$ cat src/rtl/fetch_unit.sv
// Instruction-fetch front end: single outstanding 32-bit fetch, valid/ready hand-off to decode,
// and redirect handling that squashes wrong-path fetches, including one already in flight.
package fetch_pkg;
    typedef struct packed {
        logic        do_jump;
        logic [63:0] dest_addr;
    } jump_writer;
endpackage

module fetch_unit
    import fetch_pkg::*;
#(
    parameter logic [63:0] RESET_PC = 64'h8000_0000
) (
    input  logic        clk,
    input  logic        rst_n,
    input  jump_writer  jmp,
    output logic        imem_req_valid,
    output logic [63:0] imem_req_addr,
    input  logic        imem_resp_valid,
    input  logic [31:0] imem_resp_data,
    output logic        if_valid,
    input  logic        if_ready,
    output logic [63:0] if_pc,
    output logic [31:0] if_inst,
    output logic [63:0] fetch_cnt,
    output logic [63:0] squash_cnt
);

    // Decode handshake: a transfer happens on a cycle where if_valid & if_ready;
    // if_pc/if_inst stay stable while if_valid is high and if_ready is low.
    typedef enum logic [1:0] {REQ, FLUSH, HOLD} state_t;

    state_t      state, state_next;
    logic        active;
    logic [63:0] pc, pc_next;
    logic [63:0] pending, pending_next;
    logic [63:0] target;
    logic        resp;
    logic        latch_inst;
    logic        fetch_inc;
    logic        squash_inc;

    // The request only goes out once the first clock after reset release has passed,
    // so a response from a pre-reset request can never be mistaken for a new one.
    assign target         = jmp.dest_addr & ~64'h3;
    assign resp           = imem_resp_valid & active;
    assign imem_req_valid = active & (state != HOLD);
    assign imem_req_addr  = pc;
    assign if_valid       = (state == HOLD) & ~jmp.do_jump;

    always_comb begin
        state_next   = state;
        pc_next      = pc;
        pending_next = pending;
        latch_inst   = 1'b0;
        fetch_inc    = 1'b0;
        squash_inc   = 1'b0;
        case (state)
            REQ: begin
                if (resp && jmp.do_jump) begin
                    squash_inc = 1'b1;
                    pc_next    = target;
                end else if (resp) begin
                    latch_inst = 1'b1;
                    pc_next    = pc + 64'd4;
                    state_next = HOLD;
                end else if (active && jmp.do_jump) begin
                    pending_next = target;
                    state_next   = FLUSH;
                end
            end
            FLUSH: begin
                // The request address must stay put until memory answers; the latest redirect wins.
                if (jmp.do_jump) pending_next = target;
                if (resp) begin
                    squash_inc = 1'b1;
                    pc_next    = jmp.do_jump ? target : pending;
                    state_next = REQ;
                end
            end
            HOLD: begin
                if (jmp.do_jump) begin
                    squash_inc = 1'b1;
                    pc_next    = target;
                    state_next = REQ;
                end else if (if_ready) begin
                    fetch_inc  = 1'b1;
                    state_next = REQ;
                end
            end
            default: state_next = REQ;
        endcase
    end

    always_ff @(posedge clk or negedge rst_n) begin
        if (!rst_n) begin
            state      <= REQ;
            active     <= 1'b0;
            pc         <= RESET_PC;
            pending    <= RESET_PC;
            if_pc      <= RESET_PC;
            if_inst    <= 32'd0;
            fetch_cnt  <= 64'd0;
            squash_cnt <= 64'd0;
        end else begin
            state   <= state_next;
            active  <= 1'b1;
            pc      <= pc_next;
            pending <= pending_next;
            if (latch_inst) begin
                if_pc   <= pc;
                if_inst <= imem_resp_data;
            end
            if (fetch_inc)  fetch_cnt  <= fetch_cnt + 64'd1;
            if (squash_inc) squash_cnt <= squash_cnt + 64'd1;
        end
    end

endmodule

$ cat config.mk
export PLATFORM = ihp-sg13g2
export DESIGN_NAME = fetch_unit
export DESIGN_NICKNAME = d
export VERILOG_FILES = /design/src/rtl/fetch_unit.sv
export SDC_FILE = /design/constraint.sdc
export NUM_CORES = 1
export LEC_CHECK = 0
export BUFFER_PORTS_ARGS = -buffer_cell sg13g2_buf_2
export CAP_MARGIN = 20
export CORE_UTILIZATION = 55
export DETAILED_ROUTE_END_ITERATION = 8
export GPL_TIMING_DRIVEN = 0
export PLACE_DENSITY = 0.85
export SYNTH_ARGS = -nofsm -noshare
export SYNTH_HDL_FRONTEND = slang
export SYNTH_SLANG_ARGS = --single-unit
$ cat constraint.sdc
create_clock -name clk -period 2.1 [get_ports clk]
set_input_delay 0.63 -clock clk [delete_from_list [all_inputs] [get_ports clk]]
set_output_delay 0.63 -clock clk [all_outputs]
set_load 0.1 [all_outputs]
**Word-level counts from Yosys, hierarchy flattened**

Cells that the tools add are included.

- Add/subtract/negate cells: 3
- Eq/ne operators: 11
- Mux-type cells: 26
- Bitwise gates (word level): 4
- Reductions and logical operators: 8

Operators by type and width:

| kind | number |
|---|---|
| $mux W64 | 8 |
| $pmux W64 S3 | 1 |
| $add A64 B1 Y64 const B | 2 |
| $pmux W64 S2 | 1 |
| $add A64 B3 Y64 const B | 1 |
| $mux W2 | 6 |
| $ne A2 B2 Y1 const B | 6 |
| $reduce_and A4 Y1 | 3 |
| $ne A3 B3 Y1 const B | 3 |
| $mux W1 | 8 |
| $pmux W2 S3 | 1 |
| $and A1 B1 Y1 | 3 |
| $pmux W1 S3 | 1 |
| $reduce_bool A3 Y1 | 1 |
| $eq A2 B1 Y1 const B | 1 |
| $eq A2 B2 Y1 const B | 1 |
| $logic_and A1 B1 Y1 | 2 |
| $logic_not A2 Y1 | 1 |
| $reduce_bool A2 Y1 | 1 |
| $not A1 Y1 | 1 |

- Bits in registers: 355
- Bits of input ports: 101
- Word-level logic and storage cells: 60

**Logic depth before layout (Yosys ltp)**

Gate-level depths: netlist of the first run.

- Depth in word-level cells: 5
- Depth in mapped cells: 10

**Worst setup path after synthesis of the first run**

Ideal clock, no wire load.

- Path type: input port to output port
- Start: input port jmp[64] (netlist bit)
- End: output port if_valid
- Arrival: 1.860 ns
- Slack: -0.390 ns
- Cell stages on the path: 5
- Path buffers: 4
- Cells stage by stage: buf_8 buf_1 buf_1 buf_1 nor2_1

- Word-level cells in the longest chain between the ends: 2

RTL lines:

| what | line | source |
|---|---|---|
| start: declaration | 17 | `input jump_writer jmp,` |
| $not A1 Y1 | 50 | `assign if_valid = (state == HOLD) & ~jmp.do_jump;` |
| $and A1 B1 Y1 | 50 |  |
| end: declaration | 22 | `output logic if_valid,` |

No other way between the ends.

**Worst setup path after layout of the first run**

- Start: input port imem_resp_valid
- End: register if_inst[10]

- Word-level cells in the longest chain between the ends: 4
- Elaborated cells on any way between the ends: 5

RTL lines:

| what | line | source |
|---|---|---|
| start: declaration | 20 | `input logic imem_resp_valid,` |
| $and A1 B1 Y1 (*) | 47 | `assign resp = imem_resp_valid & active;` |
| $mux W1 or $logic_and A1 B1 Y1 (tied branches) | 64, 61 |  |
| $mux W1 (*) | 61 | `if (resp && jmp.do_jump) begin` |
| $mux W1 (*) | 59 | `case (state)` |
| end signal: assignment | 113 | `if_inst <= imem_resp_data;` |
| end: declaration | 25 | `output logic [31:0] if_inst,` |

Every way passes the cells marked *; elsewhere a longest branch is shown, timed or not.
A chain may end at the register's enable or synchronous reset.

==> impl_metrics.toml, run 1 <==
[floorplanning]
die-area_mm2 = 0.07440
die_w_um = 272.8
start_util_pct = 55.95
tap-cell-count = 0
ios = 391
rows = 62
core-area_mm2 = 0.05557
fp.dieH_um = 272.8

[clocking]
numCtsBuffers = 54
clk_path_buf_depth = 3
root_buffer = "buf_8"
cts_hold_buf = 0
cts.sinks = 355
cts_tree = "done"
clock_latency_ps = 330
cts-htree-levels = 3
clk_pin_slew_ps = 30

[timing]
slew_viol_final = 0
setup_ws_ps = 60.75
hold_viol = 0
slew_headroom_pct = 82.47
tns_ps = 0
fin_crit_sh_pct = 97.11
finalSetupViolCount = 0
max_freq_mhz = 490.4
rsz0062_at_grt = "no"
tightest_slew_ps = 439.7
min_period_ps = 2039
finClkSkew_ps = 16.29
fanout_violations = 0

[detailed_routing]
wl_per_cell_um = 37.56
wl_metal4_mm = 5.517
first_iter_violations = 1336
wl_metal3_mm = 37.05
ant_nets = 0
wl_metal2_mm = 40.24
drc = 0
routed_via_density = 6.937
vias = 15320
wirelength_mm = 82.94
drtPass1Iterations = 5

[logic_synthesis]
synth-compound-area-share_pct = 9.647
synth-seq-cells = 355
yosysTopAreaCellShare_pct = 55.93
synthTopCellsByCount = "dfrbpq_1 (355), o21ai_1 (157), mux2_1 (134), nand2_1 (112), xnor2_1 (105)"
synth_nets = 1717
yosysTopAreaCell = "dfrbpq_1"
yosysMostFrequentCell = "dfrbpq_1"
syn-instance-count = 1616
yosys.area_share.simple_pct = 16.14
synth-xor-area-share_pct = 6.116
yosysUniqueCellTypes = 37
avgSynthCellArea_um2 = 19.24
seq_area_frac_synth_pct = 55.93
synth_comb_area_leader = "simple AND/OR/NAND/NOR gates"
syn-cell-area_mm2 = 0.03109
synth.area.mux_share_pct = 7.820
netlist_top_cells_area = "dfrbpq_1 (56%), mux2_1 (7.8%), xnor2_1 (4.9%)"
synth_ff_type = "dfrbpq_1"
yosysWarnings = 1

[run]
drv_cap = 0

[placement]
pre_cts_slack_ps = -634.1
gp_congestion = 0.5712
place_area_mm2 = 0.03558
place_inst = 2137
hpwl_mm = 64.45
io_buffers = 387

[outcome]
status = "completed"

[pwr]
power.leakage_nw = 1387
ir_drop_uv = 9221
power_density_mw_per_mm2 = 643.1

[finish]
final-seq-area_mm2 = 0.01739
syn2layout_area_growth_pct = 22.98
multiInputGateArea_mm2 = 0.01237
drive_gt1_share_pct = 23.60
antennaDiodeCount = 0
post-route-util_pct = 68.81
stdcell_count = 2208
stdcell_area_mm2 = 0.03824
fill_cells = 2426
fin_nets = 2307

[worst_hold_path]
hp-class = "reg2reg"

[setup_path]
worstSetupStartpointType = "primary input"
cp_data_required_time_ps = 2290
critical_path.max_stage_delay_ps = 260
crit_buf_inv = 6
crit_path_end_kind = "flop"
critical_path_class = "in2reg"
crit_family = "buffers and inverters"
timing.critical_path.mode_cell = "buf_1"
worstPathMaxFanout = 8
crit_chain = "buf_2 > nand3b_1 > buf_1 > nand2b_1 > buf_1 > nor2_1 > buf_1 > buf_1 > buf_1 > mux2_1"
slowest_stage = "buf_1"
cp.arrival_ps = 2230

[global_routing]
first_global_vias = 15070
antenna_found_initial = 0
grt_pass1_wl_mm = 119.2
gr-total-overflow = 0
grt_use_total_pct = 13.91
grt_start_max_net_pins = 9
-- layout make-up --
class	count	area share (%)
Clock buffer	58	6.368
Buffer	123	2.837
Timing Repair Buffer	536	12.24
Sequential cell	355	45.48
Inverter	49	0.6975
Tie cell	1	0.01898
Multi-Input combinational cell	1086	32.36
-- worst reg2reg max path, stage by stage (launching register included) --
cell,delay (ps)
dfrbpq_1,230
buf_16,100
buf_1,170
nor2b_1,200
o21ai_1,80
nand2_1,50
buf_1,110
buf_1,210
buf_1,150
buf_1,250
a221oi_1,160
o21ai_1,130
-- power breakdown --
group | total, mW | switching, mW | internal (mW)
registers | 11.8 | 0.734 | 11.0
logic | 7.17 | 5.58 | 1.59
clock network | 5.66 | 1.97 | 3.69
total | 24.6 | 8.29 | 16.3
-- final timing paths --
kind                                       from                             to  slack [ps]  cells past startpoint
hold reg to reg            if_pc[9]$_DFFE_PN0P_           if_pc[9]$_DFFE_PN0P_         280                      2
max in group asynchronous                 rst_n        pending[15]$_DFFE_PN0P_         190                      7
setup reg to reg           state[0]$_DFFE_PN0P_  imem_req_addr[10]$_DFFE_PN0P_         130                     11
min in group asynchronous                 rst_n        pending[43]$_DFFE_PN0P_         750                      2
setup / recovery                imem_resp_valid        if_inst[10]$_DFFE_PN0P_          60                     10
hold / removal             if_pc[9]$_DFFE_PN0P_           if_pc[9]$_DFFE_PN0P_         280                      2
-- layout by cell type (no fill, tap or decap), types with 2 or more instances in the layout --
cell type and instances:
buf_4 5, nor2b_1 8, and4_1 21, nor4_1 10
nand4_1 66, a22oi_1 40, o21ai_1 157, nor2_2 5
nand2_1 112, buf_8 17, and3_1 35, or2_1 7
xnor2_1 105, or3_1 8, mux2_1 134, buf_1 217
a21oi_1 57, nor2_1 54, or4_1 2, a21o_1 16
nor3_2 4, buf_16 50, and2_1 32, nand2b_1 33
nor3_1 31, nor4_2 8, dfrbpq_1 355, inv_1 49
nand3_1 73, nand3b_1 10, buf_2 428, a221oi_1 28
xor2_1 26
-- flip-flops by register name (all words and copies together) (netlist names) --
register / flops
squash_cnt: 64
fetch_cnt: 64
if_inst: 32
if_pc: 64
active: 1
pending: 64
imem_req_addr: 64
state: 2
-- routing by layer --
metal | vias to the layer above | share of wire, % | GRT usage, %
Metal5 | - | 0.17 | 0
Metal4 | 24 | 6.7 | 0.6849
Metal3 | 799 | 45 | 22.02
Metal2 | 7307 | 49 | 34.15
Metal1 | 7187 | - | -
-- logic make-up after synthesis --
group           after synthesis
simple gates                522
flops                       355
compound gates              299
buf+inv                     174
mux                         134
xor+xnor                    131
other cells                   1
-- timing repair --
| action | CTS | global route |
|---|---|---|
| setup endpoints to repair | 53 | 80 |
| pin swaps | 3 | 4 |
| setup buffers | 5 | 10 |
| gates resized for setup | 13 | 14 |
-- per-stage QoR --
stage / total power, mW / hold slack (ps)
floorplan: 16.95 / 254.5
global placement: 18.76 / 264.1
detailed placement: 18.87 / 268.7
CTS: 24.53 / 275.9
global route: 25.18 / 290.2
finish: 24.59 / 278.9
Power figures use the tool's default switching activity.
==> run 2, diff against run 1 <==
--- a/config.mk
+++ b/config.mk
@@ -5,12 +5,13 @@
 export SDC_FILE = /design/constraint.sdc
 export NUM_CORES = 1
 export LEC_CHECK = 0
+export ABC_AREA = 1
 export BUFFER_PORTS_ARGS = -buffer_cell sg13g2_buf_2
 export CAP_MARGIN = 20
 export CORE_UTILIZATION = 55
 export DETAILED_ROUTE_END_ITERATION = 8
 export GPL_TIMING_DRIVEN = 0
-export PLACE_DENSITY = 0.85
+export PLACE_DENSITY = 0.84
 export SYNTH_ARGS = -nofsm -noshare
 export SYNTH_HDL_FRONTEND = slang
 export SYNTH_SLANG_ARGS = --single-unit
==> run 2 against run 1 <==
The flow now finishes with violations (negative setup slack). Wire length up 15%. Setup slack worse by 640 ps. Clock power rose by 1%. Sequential share of layout area down 4.8 points. Via count grew 26%. Cell count grew 35%. Synthesized cell count grew 35%. Count of clock-buffer cells in the layout unchanged. Sequential cell count unchanged. Worst hold slack got worse by 11 ps. Combinational power rose by 66%. Utilization increased by 3.4 points. Largest power group unchanged.
==> impl_metrics.toml, run 2 <==
[detailed_routing]
ant_nets = 0
first_iter_violations = 1726
drtPass1Iterations = 5
wl_metal2_mm = 45.34
drc = 0
wl_per_cell_um = 31.85
wl_metal4_mm = 9.745
wl_metal3_mm = 39.85
vias = 19290
routed_via_density = 6.463
wirelength_mm = 95.08

[clocking]
cts.sinks = 355
root_buffer = "buf_8"
cts_tree = "done"
cts-htree-levels = 3
numCtsBuffers = 54
clk_path_buf_depth = 3
clk_pin_slew_ps = 30
cts_hold_buf = 0
clock_latency_ps = 330

[finish]
syn2layout_area_growth_pct = 29.09
post-route-util_pct = 72.25
stdcell_count = 2985
layout_common_cells = "buf_2 (435), buf_1 (410), nand2_1 (381)"
final_common_cell = "buf_2"
fin_nets = 3084
drive_gt1_share_pct = 23.48
antennaDiodeCount = 0

[global_routing]
grt.metal4_usage_pct = 2.200
grt_use_total_pct = 14.87
use_metal2_pct = 36.54
antenna_found_initial = 0
first_global_vias = 18330
gr-max-usage-layer = "Metal2"
grt_start_max_net_pins = 9
metal3_usage_pct = 22.34
grt_pass1_wl_mm = 135.7
gr-total-overflow = 0

[logic_synthesis]
synth-seq-cells = 355
syn-instance-count = 2178
syn-cell-area_mm2 = 0.03315
yosysWarnings = 1
yosysTopAreaCell = "dfrbpq_1"
yosysTopAreaCellShare_pct = 52.47
netlist_top_cells_area = "dfrbpq_1 (52%), nand2_1 (9.0%), o21ai_1 (5.9%)"
yosysUniqueCellTypes = 34
synthTopCellsByCount = "nand2_1 (411), dfrbpq_1 (355), inv_1 (293), o21ai_1 (216), a21oi_1 (132)"
seq_area_frac_synth_pct = 52.47
yosysMostFrequentCell = "nand2_1"
synth_ff_type = "dfrbpq_1"
avgSynthCellArea_um2 = 15.22
synth_nets = 2279

[timing]
finalSetupViolCount = 74
hold_viol = 0
slew_viol_final = 0
min_period_ps = 2675
finClkSkew_ps = 11.95
slew_headroom_pct = 84.96
fin_crit_sh_pct = 127.4
tightest_slew_ps = 377.1
max_freq_mhz = 373.8
fanout_violations = 0
rsz0062_at_grt = "yes"
setup_ws_ps = -575.0

[floorplanning]
tap-cell-count = 0
core-area_mm2 = 0.05922
die_w_um = 280.5
fp.dieH_um = 280.5
ios = 391
die-area_mm2 = 0.07868
rows = 64
start_util_pct = 55.97

[pwr]
ir_drop_uv = 16910
power_mw = 30.40
power_density_mw_per_mm2 = 710.4
power.leakage_nw = 1375

[setup_path]
worstPathMaxFanout = 4
cp_data_required_time_ps = 2300
worstSetupStartpointType = "primary input"
critical_path.max_stage_delay_ps = 140
r2r_cells = 22
cp.arrival_ps = 2880
crit_path_end_kind = "flop"
timing.critical_path.mode_cell = "nand2_2"
critical_path_class = "in2reg"
slowest_stage = "nand3_1"

[placement]
hpwl_mm = 69.47
gp_congestion = 0.5454
io_buffers = 387
pre_cts_slack_ps = -1256
place_inst = 2712

[run]
drv_cap = 0

[outcome]
status = "finished with violations"
violations = "negative setup slack"

[worst_hold_path]
hp-class = "reg2reg"
hold_path_depth = 2
run 2: changes by cell type after synthesis, moves of 30 or more:
cell     change
nor2_1      +57
nand2_1    +299
nand3_1     +53
o21ai_1     +59
mux2_1     -100
a21oi_1     +75
and3_1      -30
nand4_1     -36
inv_1      +244
run 2: power breakdown:
part / internal (mW) / total (mW) / switching (mW)
logic: 2.59 / 11.9 / 9.28
clock network: 3.69 / 5.74 / 2.05
registers: 12.0 / 12.8 / 0.817
run 2: layout make-up:
type | count | area, µm²
flip-flops and latches | 355 | 17430
fillers | 2490 | 16430
multi-input cells | 1397 | 13530
repair buffers | 752 | 6615
clock buffers | 58 | 2435
inverters | 297 | 1700
plain buffers | 125 | 1080
tie cells | 1 | 7.258
run 2: routing by layer:
| layer | vias to the layer above | part of all wire, % |
|---|---|---|
| Metal4 | 31 | 10 |
| Metal5 | - | 0.15 |
| Metal2 | 9069 | 48 |
| Metal3 | 1215 | 42 |
| Metal1 | 8978 | - |
run 2: metrics by stage:
step	TNS, ps	hold slack [ps]	area [µm²]
6_report	-20020	268.0	42790
5_1_grt	-31920	281.7	42790
4_1_cts	-15190	266.0	41830
3_5_place_dp	-96200	257.6	37930
3_3_place_gp	-1082700	254.7	36860
2_1_floorplan	-29040	245.7	33350
run 2: critical path: cells and delay by family:
kind,cells,cell delay [ps]
AOI/OAI and AO/OA,1,50
and+or+nand+nor,18,1590
buffers and inverters,6,450
xor gates and xnor gates,1,120
run 2: repair_timing:
item                                    in CTS  in global routing
gates resized for setup                     56                142
setup buffers                              169                103
endpoints found under the hold margin        0                  0
endpoints found under the setup margin     130                156
pin swaps                                   43                104
run 2: cells by family (layout without fill, tap and decap cells):
| kind of cell | Yosys count | count (layout) | share of synthesized area, % |
|---|---|---|---|
| buffers and inverters | 425 | 1232 | 8.096 |
| other | 1 | 1 | 0.02190 |
| AOI/OAI and AO/OA | 406 | 406 | 11.46 |
| muxes | 34 | 34 | 1.861 |
| DFF | 355 | 355 | 52.47 |
| xor gates and xnor gates | 111 | 111 | 4.861 |
| and+or+nand+nor | 846 | 846 | 21.23 |
run 2: path summary, 6_finish.rpt:
path                                         from                         end  slack, ps
max in group asynchronous                   rst_n       if_pc[53]$_DFFE_PN0P_        230
hold / removal             pending[0]$_DFFE_PN0P_      pending[0]$_DFFE_PN0P_        270
setup / recovery                  imem_resp_valid  squash_cnt[34]$_DFFE_PN0P_       -580
setup reg to reg             state[1]$_DFFE_PN0P_   fetch_cnt[55]$_DFFE_PN0P_       -520
hold reg to reg            pending[0]$_DFFE_PN0P_      pending[0]$_DFFE_PN0P_        270
min in group asynchronous                   rst_n     pending[58]$_DFFE_PN0P_        970
==> run 3, diff against run 2 <==
--- a/config.mk
+++ b/config.mk
@@ -8,10 +8,12 @@
 export ABC_AREA = 1
 export BUFFER_PORTS_ARGS = -buffer_cell sg13g2_buf_2
 export CAP_MARGIN = 20
-export CORE_UTILIZATION = 55
+export CELL_PAD_IN_SITES_DETAIL_PLACEMENT = 1
+export CELL_PAD_IN_SITES_GLOBAL_PLACEMENT = 1
+export CORE_UTILIZATION = 44
 export DETAILED_ROUTE_END_ITERATION = 8
 export GPL_TIMING_DRIVEN = 0
-export PLACE_DENSITY = 0.84
+export PLACE_DENSITY = 0.86
 export SYNTH_ARGS = -nofsm -noshare
 export SYNTH_HDL_FRONTEND = slang
 export SYNTH_SLANG_ARGS = --single-unit
==> run 3 against run 2 <==
Sequential cell count unchanged. Worst hold slack about the same. The run still ends with negative setup slack unresolved. Critical endpoint is now fetch_cnt[61]$_DFFE_PN0P_. Global-route usage increased by 0.22 points. Final area increased by 3.4%. Wire length increased by 27%. Combinational power increased by 4%. Non-clock buffer count increased by 128. Die area increased by 22%. Via count increased by 7.5%. Cell count increased by 4.3%.
==> impl_metrics.toml, run 3 (same netlist as run 2, synthesis figures left out) <==
[timing]
slew_viol_final = 0
slew_headroom_pct = 85.01
finClkSkew_ps = 15.23
max_freq_mhz = 353.6
tns_ps = -34750
min_period_ps = 2828
setup_ws_ps = -727.7
rsz0062_at_grt = "yes"
finalSetupViolCount = 122
fin_crit_sh_pct = 134.7
hold_viol = 0
fanout_violations = 0
tightest_slew_ps = 375.8

[placement]
gp_congestion = 0.5422
pre_cts_slack_ps = -1192
place_inst = 2711
hpwl_mm = 78.77
io_buffers = 387
place_area_mm2 = 0.03792

[clocking]
numCtsBuffers = 54
cts_tree = "done"
cts-htree-levels = 3
clock_latency_ps = 350
cts_hold_buf = 0
clk_pin_slew_ps = 30
root_buffer = "buf_8"
clk_path_buf_depth = 3
cts.sinks = 355

[setup_path]
r2r_end = "fetch_cnt[61]$_DFFE_PN0P_"
crit_path_end_kind = "flop"
worstSetupStartpointType = "flop"
critical_path_class = "reg2reg"
worstPathMaxFanout = 4
r2r_cells = 23
cp.arrival_ps = 3030
cp_data_required_time_ps = 2300
worst-r2r-setup-slack_ps = -730
r2r_start = "state[0]$_DFFE_PN0P_"

[global_routing]
antenna_found_initial = 0
grt_pass1_wl_mm = 164.7
gr-total-overflow = 0
first_global_vias = 19950
grt_use_total_pct = 15.09
grt_start_max_net_pins = 9

[finish]
final_common_cell = "buf_1"
stdcell_area_mm2 = 0.04425
layout_common_cells = "buf_1 (505), buf_2 (443), nand2_1 (369)"
drive_gt1_share_pct = 24.45
multiInputGateArea_mm2 = 0.01364
stdcell_count = 3113
final-seq-area_mm2 = 0.01743
fill_cells = 5061
fin_nets = 3212
antennaDiodeCount = 0
syn2layout_area_growth_pct = 33.48

[pwr]
power_mw = 31.17
power.leakage_nw = 1841
power_density_mw_per_mm2 = 704.6
ir_drop_uv = 14570

[floorplanning]
ios = 391
tap-cell-count = 0
rows = 72
die-area_mm2 = 0.09578
start_util_pct = 44.44
fp.dieH_um = 309.5
core-area_mm2 = 0.07459
die_w_um = 309.5

[detailed_routing]
ant_nets = 0
drc = 0
drtPass1Iterations = 5
vias = 20740
routed_via_density = 6.661
first_iter_violations = 1697
wirelength_mm = 121.0
wl_per_cell_um = 38.86

[worst_hold_path]
whs_endpoint = "pending[1]$_DFFE_PN0P_"
hold_path_depth = 2
hp-class = "reg2reg"
min_from = "pending[1]$_DFFE_PN0P_"

[outcome]
violations = "negative setup slack"
status = "finished with violations"

[run]
drv_cap = 0
run 3: stage by stage:
step                utilization, %  hold slack [ps]
floorplan                        -            245.7
global placement             49.41            255.9
detailed placement           50.83            257.3
CTS                          57.87            265.8
global route                 59.32            284.9
finish                       59.32            267.7
run 3: cell type report:
class / instances / area share, %
flip-flops and latches: 355 / 39.38
multi-input cells: 1397 / 30.82
repair buffers: 881 / 18.01
clock buffers: 58 / 5.503
inverters: 297 / 3.855
plain buffers: 124 / 2.415
tie cells: 1 / 0.01640
run 3: worst max-delay path: stages, from the launching register on:
cell	delay (ps)
dfrbpq_2	200
buf_8	80
nor2_2	110
inv_4	60
buf_8	80
nor2_2	70
nand2_2	100
nor4_2	170
buf_1	110
nand3_1	70
buf_2	100
nor3_2	150
nand2_2	130
nor4_2	150
and2_2	170
nand2_2	80
nor2_2	110
nand2_2	100
nor2_2	110
nand2b_2	100
buf_2	100
nor2b_2	90
nand2b_1	110
xnor2_1	140
run 3: worst max path at each step:
| stage | start | end | slack [ps] | depth (start not counted) |
|---|---|---|---|---|
| final | state[0]$_DFFE_PN0P_ | fetch_cnt[61]$_DFFE_PN0P_ | -730 | 23 |
| after global routing | state[0]$_DFFE_PN0P_ | fetch_cnt[61]$_DFFE_PN0P_ | -910 | 23 |
| after CTS | imem_resp_valid | state[0]$_DFFE_PN0P_ | -440 | 36 |
| after detailed placement | imem_resp_valid | squash_cnt[34]$_DFFE_PN0P_ | -1190 | 27 |
| after global placement | rst_n | squash_cnt[13]$_DFFE_PN0P_ | -3300 | 1 |
| after floorplan | jmp[64] | fetch_cnt[53]$_DFFE_PN0P_ | -830 | 18 |
run 3: metal layers:
metal | track usage, % | up-vias | routed length [µm]
Metal5 | 0 | - | 218
Metal4 | 2.132 | 26 | 10960
Metal2 | 38.68 | 10320 | 62250
Metal1 | - | 9254 | -
Metal3 | 21.43 | 1141 | 47530
run 3: repair_timing:
item,in CTS,in global routing
endpoints found under the setup margin,202,197
endpoints found under the hold margin,0,0
gates resized for setup,88,184
setup buffers,346,207
pin swaps,70,112
run 3: power by group:
| part | switching, mW | internal, mW |
|---|---|---|
| Clock | 2.19 | 3.69 |
| Sequential | 0.879 | 12.0 |
| Combinational | 9.74 | 2.70 |
| Total | 12.8 | 18.4 |
